**src/rtl/regfile_read_bank_pkg.sv**
```systemverilog
// Shared CPU datapath types used by the register-file read bank and its
// read-select muxes.
package regfile_read_bank_pkg;

  typedef logic [4:0]  regbits_t;
  typedef logic [31:0] word_t;

  localparam regbits_t REG_ZERO = 5'd0;

endpackage : regfile_read_bank_pkg

```
**src/rtl/regfile_read_bank_if.sv**
```systemverilog
// Write-enable / read-port bundle between the write-select decoder side
// (master) and the register-file read bank (slave).
interface regfile_read_bank_if
  import regfile_read_bank_pkg::*;
#(
  parameter int NREGS  = 32,
  parameter int DWIDTH = 32
) ();

  logic [NREGS-1:0]  en;
  logic [DWIDTH-1:0] wdat;
  regbits_t          rsel1;
  regbits_t          rsel2;
  logic [DWIDTH-1:0] rdat1;
  logic [DWIDTH-1:0] rdat2;
  logic              onehot_err;

  modport master (
    output en, wdat, rsel1, rsel2,
    input  rdat1, rdat2, onehot_err
  );

  modport slave (
    input  en, wdat, rsel1, rsel2,
    output rdat1, rdat2, onehot_err
  );

endinterface : regfile_read_bank_if

```
**src/rtl/regfile_read_mux.sv**
```systemverilog
// One read port: register select with write-through bypass; register 0 and
// indices beyond the implemented register count always read zero.
module regfile_read_mux
  import regfile_read_bank_pkg::*;
#(
  parameter int NREGS  = 32,
  parameter int DWIDTH = 32
) (
  input  regbits_t                      rsel,
  input  logic [NREGS-1:0]              en,
  input  logic [DWIDTH-1:0]             wdat,
  input  logic [NREGS-1:0][DWIDTH-1:0]  regs,
  output logic [DWIDTH-1:0]             rdat
);

  localparam int IW = (NREGS > 1) ? $clog2(NREGS) : 1;

  logic [IW-1:0] idx_s;
  logic          in_range_s;

  // Select the addressed register, preferring the word being written this cycle.
  always_comb begin
    idx_s      = rsel[IW-1:0];
    in_range_s = (32'(rsel) < 32'(NREGS));
    rdat       = '0;
    if (rsel == REG_ZERO) begin
      rdat = '0;
    end else if (!in_range_s) begin
      rdat = '0;
    end else if (en[idx_s]) begin
      rdat = wdat;
    end else begin
      rdat = regs[idx_s];
    end
  end

endmodule : regfile_read_mux

```
**src/rtl/regfile_read_bank.sv**
```systemverilog
// Register storage with two bypassed read ports, optional output registers
// and a one-cycle flag for multi-hot write enables.
module regfile_read_bank
  import regfile_read_bank_pkg::*;
#(
  parameter int NREGS   = 32,
  parameter int DWIDTH  = 32,
  parameter int REG_OUT = 0
) (
  input  logic                CLK,
  input  logic                RST,
  regfile_read_bank_if.slave  bus
);

  logic [NREGS-1:0][DWIDTH-1:0] regs_r;
  logic [NREGS-1:0]             en_masked_s;
  logic                         multi_hot_s;
  logic                         err_r;
  logic [DWIDTH-1:0]            rd1_s;
  logic [DWIDTH-1:0]            rd2_s;

  // Bit 0 never writes, so it is excluded from the multi-hot test.
  always_comb begin
    en_masked_s = bus.en & ~NREGS'(1);
    multi_hot_s = |(en_masked_s & (en_masked_s - NREGS'(1)));
  end

  // Storage update and error flag; reset wins over a same-cycle write.
  always_ff @(posedge CLK) begin
    if (RST) begin
      regs_r <= '0;
      err_r  <= 1'b0;
    end else begin
      regs_r[0] <= '0;
      for (int i = 1; i < NREGS; i++) begin
        if (bus.en[i]) begin
          regs_r[i] <= bus.wdat;
        end else begin
          regs_r[i] <= regs_r[i];
        end
      end
      err_r <= multi_hot_s;
    end
  end

  regfile_read_mux #(.NREGS(NREGS), .DWIDTH(DWIDTH)) u_mux1 (
    .rsel (bus.rsel1),
    .en   (bus.en),
    .wdat (bus.wdat),
    .regs (regs_r),
    .rdat (rd1_s)
  );

  regfile_read_mux #(.NREGS(NREGS), .DWIDTH(DWIDTH)) u_mux2 (
    .rsel (bus.rsel2),
    .en   (bus.en),
    .wdat (bus.wdat),
    .regs (regs_r),
    .rdat (rd2_s)
  );

  if (REG_OUT != 0) begin : g_reg_out
    logic [DWIDTH-1:0] rdat1_r;
    logic [DWIDTH-1:0] rdat2_r;

    // Capture the bypassed read value so it appears one cycle after rsel.
    always_ff @(posedge CLK) begin
      if (RST) begin
        rdat1_r <= '0;
        rdat2_r <= '0;
      end else begin
        rdat1_r <= rd1_s;
        rdat2_r <= rd2_s;
      end
    end

    assign bus.rdat1 = rdat1_r;
    assign bus.rdat2 = rdat2_r;
  end else begin : g_comb_out
    assign bus.rdat1 = rd1_s;
    assign bus.rdat2 = rd2_s;
  end

  assign bus.onehot_err = err_r;

endmodule : regfile_read_bank

```
**src/flat_wrapper.sv**
```systemverilog
// flat-port wrapper written by rule: the top's interface ports become plain ports
module regfile_read_bank_flat import regfile_read_bank_pkg::*;
#(
  parameter int NREGS   = 32,
  parameter int DWIDTH  = 32,
  parameter int REG_OUT = 0
)
  (CLK, RST, bus_en, bus_wdat, bus_rsel1, bus_rsel2, bus_rdat1, bus_rdat2, bus_onehot_err);
  regfile_read_bank_if #(.NREGS(NREGS), .DWIDTH(DWIDTH)) bus_i ();
  input  logic CLK;
  input  logic RST;
  input wire logic [$bits(bus_i.en)-1:0] bus_en;
  input wire logic [$bits(bus_i.wdat)-1:0] bus_wdat;
  input wire logic [$bits(bus_i.rsel1)-1:0] bus_rsel1;
  input wire logic [$bits(bus_i.rsel2)-1:0] bus_rsel2;
  output wire logic [$bits(bus_i.rdat1)-1:0] bus_rdat1;
  output wire logic [$bits(bus_i.rdat2)-1:0] bus_rdat2;
  output wire logic [$bits(bus_i.onehot_err)-1:0] bus_onehot_err;
  assign bus_i.en = bus_en;
  assign bus_i.wdat = bus_wdat;
  assign bus_i.rsel1 = bus_rsel1;
  assign bus_i.rsel2 = bus_rsel2;
  assign bus_rdat1 = bus_i.rdat1;
  assign bus_rdat2 = bus_i.rdat2;
  assign bus_onehot_err = bus_i.onehot_err;
  regfile_read_bank #(.NREGS(NREGS), .DWIDTH(DWIDTH), .REG_OUT(REG_OUT)) u_core (.CLK(CLK), .RST(RST), .bus(bus_i));
endmodule
```
**config.mk**
```make
export PLATFORM = asap7
export DESIGN_NAME = regfile_read_bank_flat
export DESIGN_NICKNAME = d
export VERILOG_FILES = /design/src/rtl/regfile_read_bank_pkg.sv /design/src/rtl/regfile_read_bank_if.sv /design/src/rtl/regfile_read_mux.sv /design/src/rtl/regfile_read_bank.sv /design/src/flat_wrapper.sv
export SDC_FILE = /design/constraint.sdc
export NUM_CORES = 2
export LEC_CHECK = 0
export ABC_AREA = 1
export BUFFER_PORTS_ARGS = -buffer_cell BUFx2_ASAP7_75t_R
export CORE_MARGIN = 1.2
export CORE_UTILIZATION = 27
export CORNER = BC
export CTS_BUF_LIST = BUFx8_ASAP7_75t_R
export CTS_CLUSTER_SIZE = 10
export DETAILED_ROUTE_END_ITERATION = 6
export HOLD_SLACK_MARGIN = 10.0
export PLACE_DENSITY = 0.46
export SKIP_LAST_GASP = 1
export SLEW_MARGIN = 10
export SYNTH_ARGS = -nofsm -noshare
export SYNTH_HDL_FRONTEND = slang
export SYNTH_HIERARCHICAL = 1
export SYNTH_MINIMUM_KEEP_SIZE = 0
export SYNTH_SLANG_ARGS = --single-unit
```
**constraint.sdc**
```tcl
# times in ps, capacitances in fF
create_clock -name CLK -period 170 [get_ports CLK]
set_clock_uncertainty 10 [all_clocks]
set_input_delay 0 -clock CLK [delete_from_list [all_inputs] [get_ports CLK]]
set_output_delay 0 -clock CLK [all_outputs]
set_load 3 [all_outputs]
```
==> metrics.csv <==
metric,value,unit
final core utilization,0.316,
Mapped Avg Cell Area,0.114,um^2
Vias,93200,
Final min period,281,ps
critical path class,reg -> out,
Crit path arrival time,271,ps
average wire per standard cell,4.05,um
Post-Synthesis Cells,9181,
Final Worst Setup Slack,-111,ps
Ant. Diodes,0,
placer congestion estimate,0.604,
Slew @ Worst Pin,208,ps
DR DRC count,0,
failing checks,setup timing,
CP startpoint kind,flop,
top cell type by total area after synthesis,DFFHQNx1,
Max Fclk,3.56,GHz
worst skew pair latency,97,ps
#FFs+latches synth,993,
I/O Pins,141,
Post-synth ARST share,0,
period utilisation layout,1.65,
H-tree Lvls,4,
Placeable Area,3840,um^2
DPL Wire Length,30500,um
Slew Limit Headroom,0.350,
height of the die,64.6,um
Placement Setup Slack,-99.9,ps
Die Wd,64.6,um
share of layout cells above drive strength 1,0.428,
Max Cap Violations,0,
worst path required time,160,ps
grt total ovfl,0,
register area share after synthesis,0.277,
"Clk pin slew, worst setup/hold paths",12,ps
Power Density,22200,nW/um^2
FILL cells,18300,
Routed Antenna Nets,0,
IO Port Bufs,140,
worst-case clock buffer depth,4,
clock root buffer,BUFx8,
CTS tree,built,
worst ir drop on vdd,6.72,mV
Worst Path Max Fanout,3,
first-pass GRT wire length,60100,um
largest cells by area after synthesis,"DFFHQNx1, OAI21x1, OA21x2",
P_leak,725,nW
Synth top area share,0.277,
WHS,24.3,ps
die area,4170,um^2
Post-Syn Area,1040,um^2
Yosys warning total,35,
final setup vio count,102,
Initial Util,0.272,
DR iter-0 viols,1172,
main flop type after synthesis,DFFHQNx1,
hold crit path type,in -> reg,
RSZ-0062 raised after global routing,true,
status,finished with violations,
Pwr Total,26.9,mW
vias per cell,8.36,
row count,229,
CTS sink cnt,993,
DRT Pass-1 Iters,5,
Area Growth Syn to Fin,16.1,%
endpoints failing hold,0,
largest net degree at the start of global routing,155,
WL final,45200,um
"commonest cells after routing, fill and taps aside","OAI21x1, OA21x2, NOR2x1",
Max Slew Vio Count,0,
nets,10500,
Setup Total Neg Slack,-6404,ps
Netlist cell types,31,
"most common cell after layout, fill and taps aside",OAI21x1,
cts bufs inserted,139,
Tot GR Track Use,0.125,
CP Capture Type,primary output,
vias in the first global route,77400,
==> path summary, 6_finish.rpt <==
path | slack, ps | end | cells after the start | from
max | -111 | bus_rdat2[18] | 10 | u_core/regs_r[562]$_SDFFE_PP0P_
min | 24 | u_core/bus.onehot_err$_SDFF_PP0_ | 12 | bus_en[3]
max reg2reg | 25 | u_core/regs_r[190]$_SDFFE_PP0P_ | 7 | u_core/regs_r[190]$_SDFFE_PP0P_
min reg2reg | 43 | u_core/regs_r[529]$_SDFFE_PP0P_ | 2 | u_core/regs_r[529]$_SDFFE_PP0P_
==> registers in the layout (all words and copies together) (netlist names) <==
register / cells
u_core/bus.onehot_err: 1
u_core/regs_r: 992
==> cells by family after synthesis <==
kind of cell | synth area share
other | 0.0000419
AO/OA/AOI/OAI | 0.432
buffers and inverters | 0.121
adder cells (fa/ha/maj) | 0.000377
AND/OR/NAND/NOR | 0.169
flip-flops | 0.277
==> synth_stat cells (44+ instances only) <==
library cell  count
AOI21x1         408
AO21x1           56
AND2x2           61
DFFHQNx1        993
OAI21x1        1739
OA21x2         1591
INVx1          1226
BUFx2           560
OR2x2           184
BUFx3           191
BUFx6f           44
NAND2x1         400
OA211x2         288
NOR2x1         1346
==> layer usage <==
metal | wire (um) | track usage | share of wire | vias to the layer above
M6 | 34 | 0.000853 | 0.00075 | 8
M4 | 4230 | 0.0328 | 0.094 | 692
M5 | 1590 | 0.0277 | 0.035 | 11
M1 | - | - | - | 32300
M2 | 17500 | 0.288 | 0.39 | 53900
M3 | 21800 | 0.256 | 0.48 | 6395
M7 | 4 | 0.0000919 | 0.000088 | -
==> stage by stage <==
stage / std cells / cell area [um^2]
finish: 11200 / 1210
detailed placement: 10300 / 1130
CTS: 11100 / 1210
global placement: 10300 / 1130
global route: 11200 / 1210
floorplan: 9244 / 1050
==> final cells by class <==
type                       instances  area (um^2)  share of cell area
multi-input combinational       6097          630               0.519
sequential                       993          290               0.239
timing repair buffer            1850          180               0.148
inverter                        1236         59.1              0.0487
clock buffer                     164         28.7              0.0237
tap                              689         20.1              0.0166
clock inverter                    64         3.32             0.00274
tie                               64         2.80             0.00231
==> what timing repair did <==
item,CTS,global route
gates cloned,0,1
hold endpoints to repair,993,1
gates resized for setup,280,85
hold buffers,578,1
pin swaps,232,151
setup buffers,7,24
setup endpoints to repair,65,139
==> report_power, final <==
part	internal [mW]	leakage, nW	switching [mW]
registers	9.43	159	0.210
logic	3.76	540	5.34
clock network	4.44	26.6	3.72
==> critical path, cell delays in order, from the launching register on <==
cell      delay (ps)
DFFHQNx1          37
INVx2              9
AND2x2            15
AO21x1            13
AOI21x1            8
NOR2x1            11
NOR2x1            16
NAND2x1           22
NOR2x1            13
NOR2x1             9
BUFx3             15
(Power assumes the default switching activity.)
